$ cat config.mk
export PLATFORM = ihp-sg13g2
export DESIGN_NAME = frog_round_ctrl
export DESIGN_NICKNAME = d
export VERILOG_FILES = /design/src/rtl/frog_round_ctrl_pkg.sv /design/src/rtl/frog_round_ctrl_hold_timer.sv /design/src/rtl/frog_round_ctrl.sv
export SDC_FILE = /design/constraint.sdc
export NUM_CORES = 1
export LEC_CHECK = 0
export BUFFER_PORTS_ARGS = -buffer_cell sg13g2_buf_4
export CAP_MARGIN = 20
export CELL_PAD_IN_SITES_DETAIL_PLACEMENT = 2
export CELL_PAD_IN_SITES_GLOBAL_PLACEMENT = 2
export CORE_MARGIN = 18
export CORE_UTILIZATION = 43
export CTS_CLUSTER_DIAMETER = 80
export DETAILED_ROUTE_END_ITERATION = 7
export GPL_TIMING_DRIVEN = 0
export PLACE_DENSITY_LB_ADDON = 0.1
export REMOVE_ABC_BUFFERS = 1
export SYNTH_ARGS = -nofsm -noshare
export SYNTH_HDL_FRONTEND = slang
export SYNTH_SLANG_ARGS = --single-unit
export TNS_END_PERCENT = 5
$ cat constraint.sdc
create_clock -name CIR_CLOCK_50 -period 4.35 [get_ports CIR_CLOCK_50]
set_clock_uncertainty 0.2 [all_clocks]
set_input_delay 0.435 -clock CIR_CLOCK_50 [delete_from_list [all_inputs] [get_ports CIR_CLOCK_50]]
set_output_delay 0.435 -clock CIR_CLOCK_50 [all_outputs]
set_load 0.1 [all_outputs]
$ cat src/rtl/frog_round_ctrl_pkg.sv
// Shared game-state codes and defaults for the CONTROL_RANAS controllers.
// PLAY=111 is the "game running" code the lane/frog controllers decode.
package frog_round_ctrl_pkg;

  typedef enum logic [2:0] {
    ST_IDLE    = 3'b000,
    ST_DEAD    = 3'b001,
    ST_POINT   = 3'b010,
    ST_OVER    = 3'b100,
    ST_VICTORY = 3'b110,
    ST_PLAY    = 3'b111
  } state_t;

  localparam int VIDAS_INI_DEF        = 3;
  localparam int DATAWIDTH_VIDAS_DEF  = 2;
  localparam int META_PUNTOS_DEF      = 5;
  localparam int DATAWIDTH_PUNTOS_DEF = 3;
  localparam int HOLD_CYCLES_DEF      = 50000000;
  localparam int DATAWIDTH_HOLD_DEF   = 26;

  function automatic logic is_hold(state_t s);
    return (s == ST_DEAD) || (s == ST_POINT);
  endfunction

endpackage

$ cat src/rtl/frog_round_ctrl_hold_timer.sv
// Death/goal hold timer: counts while enabled, expires on the last clock.
// Cleared whenever the controller is outside a hold state.
module frog_hold_timer #(
  parameter int HOLD_CYCLES    = 50000000,
  parameter int DATAWIDTH_HOLD = 26
) (
  input  logic CIR_CLOCK_50,
  input  logic CIR_RESET,
  input  logic clear,
  input  logic enable,
  output logic expire
);

  localparam logic [DATAWIDTH_HOLD-1:0] LAST =
    DATAWIDTH_HOLD'(HOLD_CYCLES - 1);

  logic [DATAWIDTH_HOLD-1:0] cnt_q, cnt_d;

  assign expire = enable && (cnt_q == LAST);

  always_comb begin
    cnt_d = cnt_q;
    if (clear || expire)
      cnt_d = '0;
    else if (enable)
      cnt_d = cnt_q + 1'b1;
  end

  always_ff @(posedge CIR_CLOCK_50 or posedge CIR_RESET) begin
    if (CIR_RESET)
      cnt_q <= '0;
    else
      cnt_q <= cnt_d;
  end

endmodule

$ cat src/rtl/frog_round_ctrl.sv
// Frogger round controller: start/lives/score FSM with death and goal holds.
// All outputs come straight from registers.
module frog_round_ctrl
  import frog_round_ctrl_pkg::*;
#(
  parameter int VIDAS_INI        = VIDAS_INI_DEF,
  parameter int DATAWIDTH_VIDAS  = DATAWIDTH_VIDAS_DEF,
  parameter int META_PUNTOS      = META_PUNTOS_DEF,
  parameter int DATAWIDTH_PUNTOS = DATAWIDTH_PUNTOS_DEF,
  parameter int HOLD_CYCLES      = HOLD_CYCLES_DEF,
  parameter int DATAWIDTH_HOLD   = DATAWIDTH_HOLD_DEF
) (
  input  logic                        CIR_CLOCK_50,
  input  logic                        CIR_RESET,
  input  logic                        CIR_START_IN,
  input  logic                        CIR_PERDIO_IN,
  input  logic                        CIR_GANO_IN,
  output logic [2:0]                  CIR_ESTADO_OUT,
  output logic [DATAWIDTH_VIDAS-1:0]  CIR_VIDAS_OUT,
  output logic [DATAWIDTH_PUNTOS-1:0] CIR_PUNTOS_OUT,
  output logic                        CIR_RANA_INI_OUT,
  output logic                        CIR_BLOQUEO_OUT
);

  localparam logic [DATAWIDTH_VIDAS-1:0] V_INI =
    DATAWIDTH_VIDAS'(VIDAS_INI);
  localparam logic [DATAWIDTH_PUNTOS-1:0] P_META =
    DATAWIDTH_PUNTOS'(META_PUNTOS);

  state_t                      state_q, state_d;
  logic [DATAWIDTH_VIDAS-1:0]  vidas_q, vidas_d;
  logic [DATAWIDTH_PUNTOS-1:0] puntos_q, puntos_d;
  logic                        rana_q, rana_d;
  logic                        bloqueo_q, bloqueo_d;
  logic                        start_prev_q, start_prev_d;
  logic                        armed_q, armed_d;
  logic                        start_edge;
  logic                        hold, expire;

  // START must be seen low once after reset before an edge counts,
  // so a button held through reset cannot launch a game.
  assign start_edge = CIR_START_IN & ~start_prev_q & armed_q;
  assign hold       = is_hold(state_q);

  frog_hold_timer #(
    .HOLD_CYCLES    (HOLD_CYCLES),
    .DATAWIDTH_HOLD (DATAWIDTH_HOLD)
  ) u_hold (
    .CIR_CLOCK_50 (CIR_CLOCK_50),
    .CIR_RESET    (CIR_RESET),
    .clear        (~hold),
    .enable       (hold),
    .expire       (expire)
  );

  always_comb begin
    state_d      = state_q;
    vidas_d      = vidas_q;
    puntos_d     = puntos_q;
    rana_d       = 1'b0;
    start_prev_d = CIR_START_IN;
    armed_d      = armed_q | ~CIR_START_IN;
    unique case (state_q)
      ST_IDLE: if (start_edge) begin
        state_d  = ST_PLAY;
        vidas_d  = V_INI;
        puntos_d = '0;
        rana_d   = 1'b1;
      end
      ST_PLAY: if (CIR_PERDIO_IN) begin
        state_d = ST_DEAD;
        if (vidas_q != '0)
          vidas_d = vidas_q - 1'b1;
      end else if (CIR_GANO_IN) begin
        state_d = ST_POINT;
        if (puntos_q < P_META)
          puntos_d = puntos_q + 1'b1;
      end
      ST_DEAD: if (expire) begin
        state_d = (vidas_q == '0) ? ST_OVER : ST_PLAY;
        rana_d  = (vidas_q != '0);
      end
      ST_POINT: if (expire) begin
        state_d = (puntos_q == P_META) ? ST_VICTORY : ST_PLAY;
        rana_d  = (puntos_q != P_META);
      end
      ST_OVER, ST_VICTORY: if (start_edge)
        state_d = ST_IDLE;
      default: state_d = ST_IDLE;
    endcase
    bloqueo_d = (state_d != ST_PLAY);
  end

  always_ff @(posedge CIR_CLOCK_50 or posedge CIR_RESET) begin
    if (CIR_RESET) begin
      state_q      <= ST_IDLE;
      vidas_q      <= V_INI;
      puntos_q     <= '0;
      rana_q       <= 1'b0;
      bloqueo_q    <= 1'b1;
      start_prev_q <= 1'b0;
      armed_q      <= 1'b0;
    end else begin
      state_q      <= state_d;
      vidas_q      <= vidas_d;
      puntos_q     <= puntos_d;
      rana_q       <= rana_d;
      bloqueo_q    <= bloqueo_d;
      start_prev_q <= start_prev_d;
      armed_q      <= armed_d;
    end
  end

  assign CIR_ESTADO_OUT   = state_q;
  assign CIR_VIDAS_OUT    = vidas_q;
  assign CIR_PUNTOS_OUT   = puntos_q;
  assign CIR_RANA_INI_OUT = rana_q;
  assign CIR_BLOQUEO_OUT  = bloqueo_q;

endmodule

==> results of run 1 <==
-- synth_stat cells --
cell	instances
a21oi_1	11
a22oi_1	2
and2_1	5
and3_1	1
and4_1	6
buf_1	4
buf_2	3
dfrbpq_1	38
inv_1	13
mux2_1	1
nand2_1	14
nand2b_1	1
nand3_1	16
nand3b_1	4
nand4_1	8
nor2_1	31
nor2_2	1
nor2b_1	2
nor3_1	5
nor4_1	8
nor4_2	1
o21ai_1	4
or2_1	4
or3_2	1
xnor2_1	12
xor2_1	14
-- worst min path at each step --
stage                       startpoint            to  depth (start not counted)
after floorplan                armed_q       armed_q                          1
after global placement         armed_q       armed_q                          1
after detailed placement       armed_q       armed_q                          1
after CTS                      armed_q       armed_q                          1
after global routing      CIR_START_IN  start_prev_q                          1
final                          armed_q       armed_q                          1
-- per-layer routing --
| layer | GRT usage | routed length, µm | vias to the layer above |
|---|---|---|---|
| Metal1 | - | - | 811 |
| Metal2 | 0.170 | 3870 | 713 |
| Metal3 | 0.0884 | 2750 | 10 |
| Metal4 | 0 | 26 | 0 |
| Metal5 | 0 | 0 | - |
-- cells by family after synthesis --
logic type | Yosys count | synth area share
buf+inv | 20 | 0.0359
simple gates | 108 | 0.282
xor+xnor | 26 | 0.107
flops | 38 | 0.526
mux | 1 | 0.00513
compound gates | 17 | 0.0446
-- cell type report --
cell class	count	area share
sequential	38	0.475
multi-input combinational	152	0.395
timing repair buffer	27	0.0759
clock buffer	9	0.0333
inverter	13	0.0180
clock inverter	2	0.00278
-- critical path, stage by stage --
cell and delay, ns:
buf_4 0.07, nand3b_1 0.19, nor4_1 0.55, a21oi_1 0.22, a22oi_1 0.13
-- registers in the layout, summed over array words and instances, names as in the netlist --
name,flops
u_hold.cnt_q,26
CIR_ESTADO_OUT,3
CIR_PUNTOS_OUT,3
CIR_VIDAS_OUT,2
CIR_BLOQUEO_OUT,1
CIR_RANA_INI_OUT,1
armed_q,1
start_prev_q,1
-- power breakdown --
| group | internal (W) | total, W | switching, W |
|---|---|---|---|
| Clock | 0.0000771 | 0.000159 | 0.0000819 |
| Combinational | 0.0000805 | 0.000290 | 0.000209 |
| Sequential | 0.000524 | 0.000552 | 0.0000283 |
| Total | 0.000682 | 0.00100 | 0.000319 |
-- per-stage QoR --
| step | utilization | cell area [µm²] | hold WS, ns | setup WS, ns | total power [W] |
|---|---|---|---|---|---|
| 6_report | 0.500 | 3920 | 0.0893 | 2.64 | 0.00100 |
| 5_1_grt | 0.500 | 3920 | 0.0713 | 2.53 | 0.00105 |
| 4_1_cts | 0.500 | 3920 | 0.0912 | 2.67 | 0.00101 |
| 3_5_place_dp | 0.482 | 3780 | 0.0777 | 2.45 | 0.000849 |
| 3_3_place_gp | 0.470 | 3690 | 0.0740 | 2.52 | 0.000816 |
| 2_1_floorplan | - | 3480 | 0.0622 | 2.68 | 0.000745 |
==> summary.md, run 1 <==
| Metric | Value |
|---|---|
| GRT overflow | `0` |
| GP Congestion | `0.452` |
| Die span in y | `127 µm` |
| Core area | `7850 µm²` |
| TritonCTS clock tree | `built` |
| Largest area contributor in the netlist | `dfrbpq_1` |
| Clock buffer count from CTS | `9` |
| Final antenna-violating net count | `0` |
| Resized Gates After CTS | `0` |
| Final Max Slew Viols | `0` |
| Hold buffers post-CTS | `0` |
| Via Count | `1534` |
| Relative slew slack | `0.744` |
| CP arrival | `approximately 1.6 ns` |
| Final WL | `~6.7 mm` |
| Setup Crit Path Kind | `in2reg` |
| Clock-pin slew on the worst setup and hold paths | `about 0.04 ns` |
| Global-route wire length before repair | `10.8 mm` |
| Tmin final | `1.71 ns` |
| Non-filler instance count after layout | `241` |
| Row cnt | `23` |
| Vias/cell | `6.37` |
| Root Buffer | `buf_4` |
| Worst flop-to-flop path endpoint | `u_hold.cnt_q[16]` |
| I/O pin count | `15` |
| Drt drc | `0` |
| Final nets | `246` |
| Final hold violations | `0` |
| Startpoint Class | `input port` |
| Seq/Total Area, Yosys | `0.526` |
| Yosys Warn Count | `1` |
| TritonRoute pass-1 iters | `4` |
| Clk Latency, worst-skew pair | `0.23 ns` |
| Footprint of the multi-input gates | `1550 µm²` |
| Setup crit end | `CIR_BLOQUEO_OUT` |
| Yosys top cell area share | `0.526` |
| Inserted Diodes | `0` |
| Synth Cell Area | `3540 µm²` |
| Status | `finished, final reports clean` |
| Critical Path RT | `4.24 ns` |
| DP HPWL | `between 4 and 5 mm` |
| H-tree depth | `3` |
| LEAKAGE | `251 nW` |
| Post-route setup TNS | `0 ns` |
| Area grow syn2layout | `10.8%` |
| Initial Util | `0.451` |
| Unrepaired setup endpoints after global routing | `false` |
| Die X | `127 µm` |
| Crit path capture type | `flop` |
| Setup-failing EPs final | `0` |
| Port bufs | `14` |
| Worst-path maximum fanout | `6` |
| Min-Delay Path Class | `reg2reg` |
| Initial antenna violation count | `0` |
| Fill cells | `514` |
| Register area | `1860 µm²` |
| Maximum VDD drop | `0.00175 V` |
| Dpl cells | `230` |
| Clock sinks | `38` |
| Fmax | `around 0.59 GHz` |
| Syn avg cell area | `16.9 µm²` |
| Reg-to-reg critical path startpoint | `u_hold.cnt_q[0]` |
| Vias in the first global route | `1688` |
| DIE AREA | `16100 µm²` |
| Synthesized instance count | `210` |
| Top post-synthesis cells by area | `dfrbpq_1 (53%), nor2_1 (6.4%), xor2_1 (5.7%), xnor2_1 (4.9%), nand3_1 (4.1%)` |
| Seq cells post-synth | `38` |
| Number of max-cap violations | `0` |
| Clock Path Buffers | `2` |
| Power Dens Cells | `255 nW/µm²` |
| Final Cycle Share | `0.393` |
| DR WL/cell | `27.6 µm` |
| Post-CTS setup buffer count | `0` |
| Pins over their fanout limit | `0` |
| Most common cell after layout, fill and taps aside | `dfrbpq_1` |
| CP startpoint | `CIR_START_IN` |
| Tap cells | `0` |
| FF-to-FF setup slack | `2.71 ns` |
| Share of layout cells above drive strength 1 | `0.108` |
| Largest net degree at the start of global routing | `9` |
| Netlist cell types | `26` |
| Total GRT Usage | `0.0620` |
| Worst Tran Pin Value | `0.641 ns` |
| Highest-count cells in the layout ignoring fill and taps | `dfrbpq_1 (38), nor2_1 (31), buf_4 (23)` |
| Drt first-iter violations | `66` |
| Worst reg2reg path depth | `5` |
(Power assumes the default switching activity.)
==> run 2: changes to the inputs <==
Settings changed: CORE_UTILIZATION 43 to 36.
Clock period 4.35 ns to 1.45 ns, I/O delays scaled along.
==> run 2 against run 1 <==
- clock power rose to 2.9 times the previous value
- worst hold slack got worse by 0.0013 ns
- flip-flop and latch count did not move
==> summary.md, run 2 (synthesized netlist as in run 1, its figures left out) <==
| Metric | Value |
|---|---|
| Die X | `135 µm` |
| H-tree depth | `3` |
| Number of max-cap violations | `0` |
| Register bank with the most flops | `u_hold.cnt_q` |
| Initial Util | `0.379` |
| Pins over their fanout limit | `0` |
| Setup-failing EPs final | `0` |
| Power Dens Cells | `between 700 and 800 nW/µm²` |
| Fmax | `0.712 GHz` |
| Min-Delay Path Class | `in2reg` |
| Relative slew slack | `0.868` |
| Root Buffer | `buf_4` |
| Crit path capture type | `flop` |
| Inserted Diodes | `0` |
| LEAKAGE | `335 nW` |
| TritonRoute pass-1 iters | `4` |
| Clock-pin slew on the worst setup and hold paths | `0.04 ns` |
| Setup Crit Path Kind | `reg2reg` |
| Startpoint Class | `flop` |
| Via Count | `1597` |
| Final antenna-violating net count | `0` |
| Port bufs | `14` |
| Post-route setup TNS | `0 ns` |
| TritonCTS clock tree | `built` |
| Final hold violations | `0` |
| Tap cells | `0` |
| Vias/cell | `between 6 and 7` |
| Fill cells | `609` |
| Hold EP | `CIR_PUNTOS_OUT[2]` |
| Vias in the first global route | `1736` |
| Final WL | `7.02 mm` |
| Drt drc | `0` |
| Drt first-iter violations | `73` |
| Highest-count cells in the layout ignoring fill and taps | `nor2_1 (30), dfrbpq_1 (29), buf_4 (27)` |
| Number of flip-flops in the largest register | `26` |
| Share of layout cells above drive strength 1 | `0.203` |
| Clock Path Buffers | `2` |
| Unrepaired setup endpoints after global routing | `true` |
| Clock buffer count from CTS | `9` |
| Critical Path RT | `1.36 ns` |
| Global-route wire length before repair | `11.2 mm` |
| Die span in y | `approximately 140 µm` |
| GRT overflow | `0` |
| Maximum VDD drop | `just under 0.005 V` |
| GP Congestion | `approximately 0.45` |
| Status | `finished, final reports clean` |
| Total GRT Usage | `0.0562` |
| Worst reg2reg path depth | `6` |
| Area grow syn2layout | `18.1%` |
| FF-to-FF setup slack | `0.05 ns` |
| Worst flop-to-flop path endpoint | `u_hold.cnt_q[24]` |
| DP HPWL | `5.18 mm` |
| Final Max Slew Viols | `0` |
| I/O pin count | `15` |
| Largest net degree at the start of global routing | `9` |
| Final Cycle Share | `0.969` |
| HP Start | `CIR_START_IN` |
| DIE AREA | `18300 µm²` |
| Core area | `about 9300 µm²` |
| Tmin final | `about 1.4 ns` |
| WHS Path Cells | `4` |
| Initial antenna violation count | `0` |
| Worst Tran Pin Value | `0.330 ns` |
| Final nets | `261` |
| Row cnt | `25` |
| Most common cell after layout, fill and taps aside | `nor2_1` |
| Worst-path maximum fanout | `4` |
| Clock sinks | `38` |
| DR WL/cell | `27.4 µm` |
| Post-layout util | `0.447` |
| CP arrival | `1.31 ns` |
| Reg-to-reg critical path startpoint | `u_hold.cnt_q[3]` |
| Clk Latency, worst-skew pair | `~0.23 ns` |
## run 2: changes by cell type in the layout (fill, tap and decap cells not counted), moves of 2 or more
cell,change
buf_4,+4
buf_8,+2
buf_1,+2
nor4_1,-2
dlygate4sd3_1,+3
buf_2,+4
dfrbpq_2,+9
nor4_2,+2
dfrbpq_1,-9
## run 2: worst max-delay path by stage
stage,start,end,cells after the start
floorplan,CIR_ESTADO_OUT[0],u_hold.cnt_q[10],5
global placement,u_hold.cnt_q[21],u_hold.cnt_q[3],5
detailed placement,u_hold.cnt_q[0],u_hold.cnt_q[16],5
CTS,u_hold.cnt_q[1],u_hold.cnt_q[11],5
global route,u_hold.cnt_q[6],u_hold.cnt_q[16],6
finish,u_hold.cnt_q[3],u_hold.cnt_q[24],6
## run 2: repair_timing
action / 4_1_cts / 5_1_grt
pin swaps: 5 / 7
hold endpoints to repair: 5 / 0
setup buffers: 6 / 7
resized for setup: 15 / 11
gates cloned: 0 / 0
hold buffers: 3 / 0
endpoints found under the setup margin: 29 / 29
## run 2: per-layer routing
| metal | wire length, µm | GRT usage |
|---|---|---|
| Metal2 | 4040 | 0.147 |
| Metal3 | 2940 | 0.0837 |
| Metal4 | 43 | 0.00155 |
| Metal5 | 0 | 0 |
## run 2: through the flow
| stage | power (W) | std cells | worst slack (ns) | cell area [µm²] | hold WS, ns |
|---|---|---|---|---|---|
| after floorplan | 0.00223 | 203 | -0.220 | 3480 | -0.0228 |
| after global placement | 0.00245 | 217 | -0.248 | 3690 | 0.0440 |
| after detailed placement | 0.00256 | 230 | -0.199 | 3780 | 0.0458 |
| after CTS | 0.00313 | 249 | -0.0242 | 4070 | 0.0803 |
| after global routing | 0.00327 | 256 | -0.0317 | 4180 | 0.0883 |
| final | 0.00313 | 256 | 0.0455 | 4180 | 0.0880 |
## run 2: area by class of cell
class | instances | area (µm²) | area share
timing repair buffer | 42 | 503 | 0.120
multi-input combinational | 152 | 1590 | 0.380
sequential | 38 | 1880 | 0.449
inverter | 13 | 70.8 | 0.0169
clock buffer | 9 | 131 | 0.0313
clock inverter | 2 | 10.9 | 0.00260
## run 2: where the power goes
part	total, W	internal, W	switching [W]
clock	0.000467	0.000231	0.000236
combinational	0.000987	0.000330	0.000656
sequential	0.00167	0.00158	0.0000909
## run 2: critical path: stages (launching register included)
cell,delay (ns)
dfrbpq_1,0.21
and4_2,0.21
and4_1,0.17
and4_1,0.18
or2_2,0.14
buf_2,0.12
nor2_1,0.05
==> run 3: changes to the inputs <==
Settings changed: ABC_AREA set to 1, CORE_UTILIZATION 36 to 35, RECOVER_POWER set to 25.
==> run 3 against run 2 <==
- the run now ends with negative setup slack unresolved
- via count is 2.0% higher
- flip-flop and latch count unchanged
- area after synthesis is 7.1% lower
- clock power hardly changed
- first-iteration DRC count is 22% lower
==> summary.md, run 3 <==
| Metric | Value |
|---|---|
| H-tree depth | `3` |
| Yosys top cell area share | `0.566` |
| Slowest cell on crit path | `nor4_2` |
| DR WL/cell | `between 20 and 30 µm` |
| Via Count | `1629` |
| Maximum VDD drop | `0.00547 V` |
| Final WS setup | `-0.501 ns` |
| Root Buffer | `buf_4` |
| Number of flip-flops in the largest register | `26` |
| Unrepaired setup endpoints after global routing | `true` |
| Clk Latency, worst-skew pair | `0.23 ns` |
| Startpoint Class | `flop` |
| Port bufs | `14` |
| Vias/cell | `5.76` |
| Hold EP | `CIR_VIDAS_OUT[0]` |
| Highest-count cells in the layout ignoring fill and taps | `buf_1 (41), dfrbpq_1 (35), inv_1 (33)` |
| Pins over their fanout limit | `0` |
| Crit path top cell by count | `buf_2` |
| Clock-pin slew on the worst setup and hold paths | `0.04 ns` |
| Cell family with most CP delay | `simple AND/OR/NAND/NOR gates` |
| Register bank with the most flops | `u_hold.cnt_q` |
| Tap cells | `0` |
| Final Max Slew Viols | `0` |
| Critical Path RT | `around 1.4 ns` |
| Failing checks | `negative setup slack` |
| TritonCTS clock tree | `built` |
| I/O pin count | `15` |
| Clock Path Buffers | `2` |
| Power Dens Cells | `667 nW/µm²` |
| Setup Crit Path Kind | `reg2reg` |
| CP bufs+invs | `4` |
| Final nets | `between 200 and 300` |
| Final antenna-violating net count | `0` |
| Global-route wire length before repair | `11.2 mm` |
| WHS Path Cells | `4` |
| Area post-placement | `between 3000 and 4000 µm²` |
| LEAKAGE | `between 300 and 400 nW` |
| Setup-failing EPs final | `36` |
| Relative slew slack | `0.823` |
| Synthesized instance count | `around 210` |
| Syn avg cell area | `15.5 µm²` |
| Largest net degree at the start of global routing | `9` |
| Top post-synthesis cells by area | `dfrbpq_1 (57%), nor2_1 (7.7%), nor3_1 (6.9%), inv_1 (6.3%), nand2_1 (5.1%)` |
| DIE AREA | `17700 µm²` |
| Min-Delay Path Class | `in2reg` |
| Total GRT Usage | `0.0576` |
| Share of layout cells above drive strength 1 | `0.230` |
| Crit path capture type | `flop` |
| HP Start | `CIR_PERDIO_IN` |
| Worst reg2reg path depth | `14` |
| Final hold violations | `0` |
| Vias in the first global route | `1782` |
| Die X | `133 µm` |
| Yosys Warn Count | `1` |
| Worst-path maximum fanout | `3` |
| FF-to-FF setup slack | `-0.50 ns` |
| Number of max-cap violations | `0` |
| Fmax | `0.513 GHz` |
| Synth Cell Area | `3290 µm²` |
| Tmin final | `~2 ns` |
| Status | `finished, violations left` |
| Core area | `between 9000 and 10000 µm²` |
| Row cnt | `25` |
| Worst Tran Pin Value | `approximately 0.44 ns` |
| GP Congestion | `0.436` |
| CP arrival | `around 1.9 ns` |
| Final WL | `7.12 mm` |
| Seq/Total Area, Yosys | `0.566` |
| Largest area contributor in the netlist | `dfrbpq_1` |
| Worst path cell trace | `inv_1 > nor3_2 > buf_2 > nand4_1 > buf_2 > nor3_2 > nand4_1 > buf_2 > nor4_2 > nand2_2 > nor2b_2 > nand2_2 > xnor2_1 > nor2_1` |
| Final Cycle Share | `1.35` |
| Synth Flop Type | `dfrbpq_1` |
| Clock sinks | `38` |
| CP startpoint | `u_hold.cnt_q[3]` |
| Seq cells post-synth | `38` |
| Fin area | `4150 µm²` |
| Die span in y | `133 µm` |
| Reg-to-reg critical path startpoint | `u_hold.cnt_q[3]` |
| Initial antenna violation count | `0` |
| Drt first-iter violations | `57` |
| Area grow syn2layout | `26.3%` |
| GRT overflow | `0` |
| Inserted Diodes | `0` |
| DP HPWL | `4.81 mm` |
| Netlist cell types | `24` |
| TritonRoute pass-1 iters | `4` |
| Synth top cells by count | `dfrbpq_1 (38), inv_1 (38), nor2_1 (35), nor3_1 (25), nand2_1 (23)` |
| Most common cell after layout, fill and taps aside | `buf_1` |
| Initial Util | `0.361` |
| Clock buffer count from CTS | `9` |
| Drt drc | `0` |
| Crit path largest cell delay | `0.21 ns` |
| Worst flop-to-flop path endpoint | `u_hold.cnt_q[22]` |
| Final Hold Slack | `slightly above 0.009 ns` |
[run 3: worst reg2reg max path: stages (launching register included)]
cell      delay (ns)
dfrbpq_1        0.20
inv_1           0.06
nor3_2          0.11
buf_2           0.10
nand4_1         0.10
buf_2           0.11
nor3_2          0.09
nand4_1         0.10
buf_2           0.12
nor4_2          0.21
nand2_2         0.11
nor2b_2         0.10
nand2_2         0.07
xnor2_1         0.10
nor2_1          0.05
[run 3: stage by stage]
stage,TNS (ns),setup WS (ns),total power [W],utilization,cells
after floorplan,-10.05,-0.404,0.00202,-,210
after global placement,-14.77,-0.702,0.00213,0.381,224
after detailed placement,-15.23,-0.781,0.00217,0.389,233
after CTS,-9.65,-0.528,0.00272,0.439,277
after global routing,-11.77,-0.664,0.00288,0.456,283
final,-7.82,-0.501,0.00277,0.456,283
[run 3: final cells by class]
| class | count | area (µm²) |
|---|---|---|
| Sequential cell | 38 | 1870 |
| Fill cell | 609 | 4960 |
| Clock inverter | 2 | 10.9 |
| Clock buffer | 9 | 131 |
| Timing Repair Buffer | 62 | 606 |
| Inverter | 38 | 227 |
| Multi-Input combinational cell | 134 | 1310 |
[run 3: worst max path at each step]
| stage | depth (start not counted) | slack (ns) | to |
|---|---|---|---|
| after CTS | 13 | -0.53 | u_hold.cnt_q[25] |
| final | 14 | -0.50 | u_hold.cnt_q[22] |
| after global routing | 14 | -0.66 | u_hold.cnt_q[22] |
| after detailed placement | 11 | -0.78 | u_hold.cnt_q[25] |
| after global placement | 11 | -0.70 | u_hold.cnt_q[25] |
| after floorplan | 9 | -0.40 | u_hold.cnt_q[13] |
[run 3: routing by layer]
layer / routed length (µm) / up-vias / track usage / share of wire
Metal1: - / 856 / - / -
Metal2: 4300 / 753 / 0.163 / 0.60
Metal3: 2720 / 20 / 0.0772 / 0.38
Metal4: 100 / 0 / 0.00108 / 0.014
Metal5: 0 / - / 0 / 0
[run 3: what timing repair did]
action	CTS	global route
gates resized for setup	14	33
endpoints found under the setup margin	33	33
setup buffers	31	10
hold buffers	3	0
hold endpoints to repair	4	0
pin swaps	9	13
[run 3: kinds of logic after synthesis]
logic type | after synthesis | synth area share
XOR/XNOR | 1 | 0.00441
buffers and inverters | 40 | 0.0673
AO/OA/AOI/OAI | 15 | 0.0447
flip-flops | 38 | 0.566
AND/OR/NAND/NOR | 118 | 0.318
[run 3: power breakdown]
part,internal (W),switching (W)
sequential,0.00163,0.0000811
clock,0.000231,0.000239
combinational,0.000211,0.000380
total,0.00207,0.000700
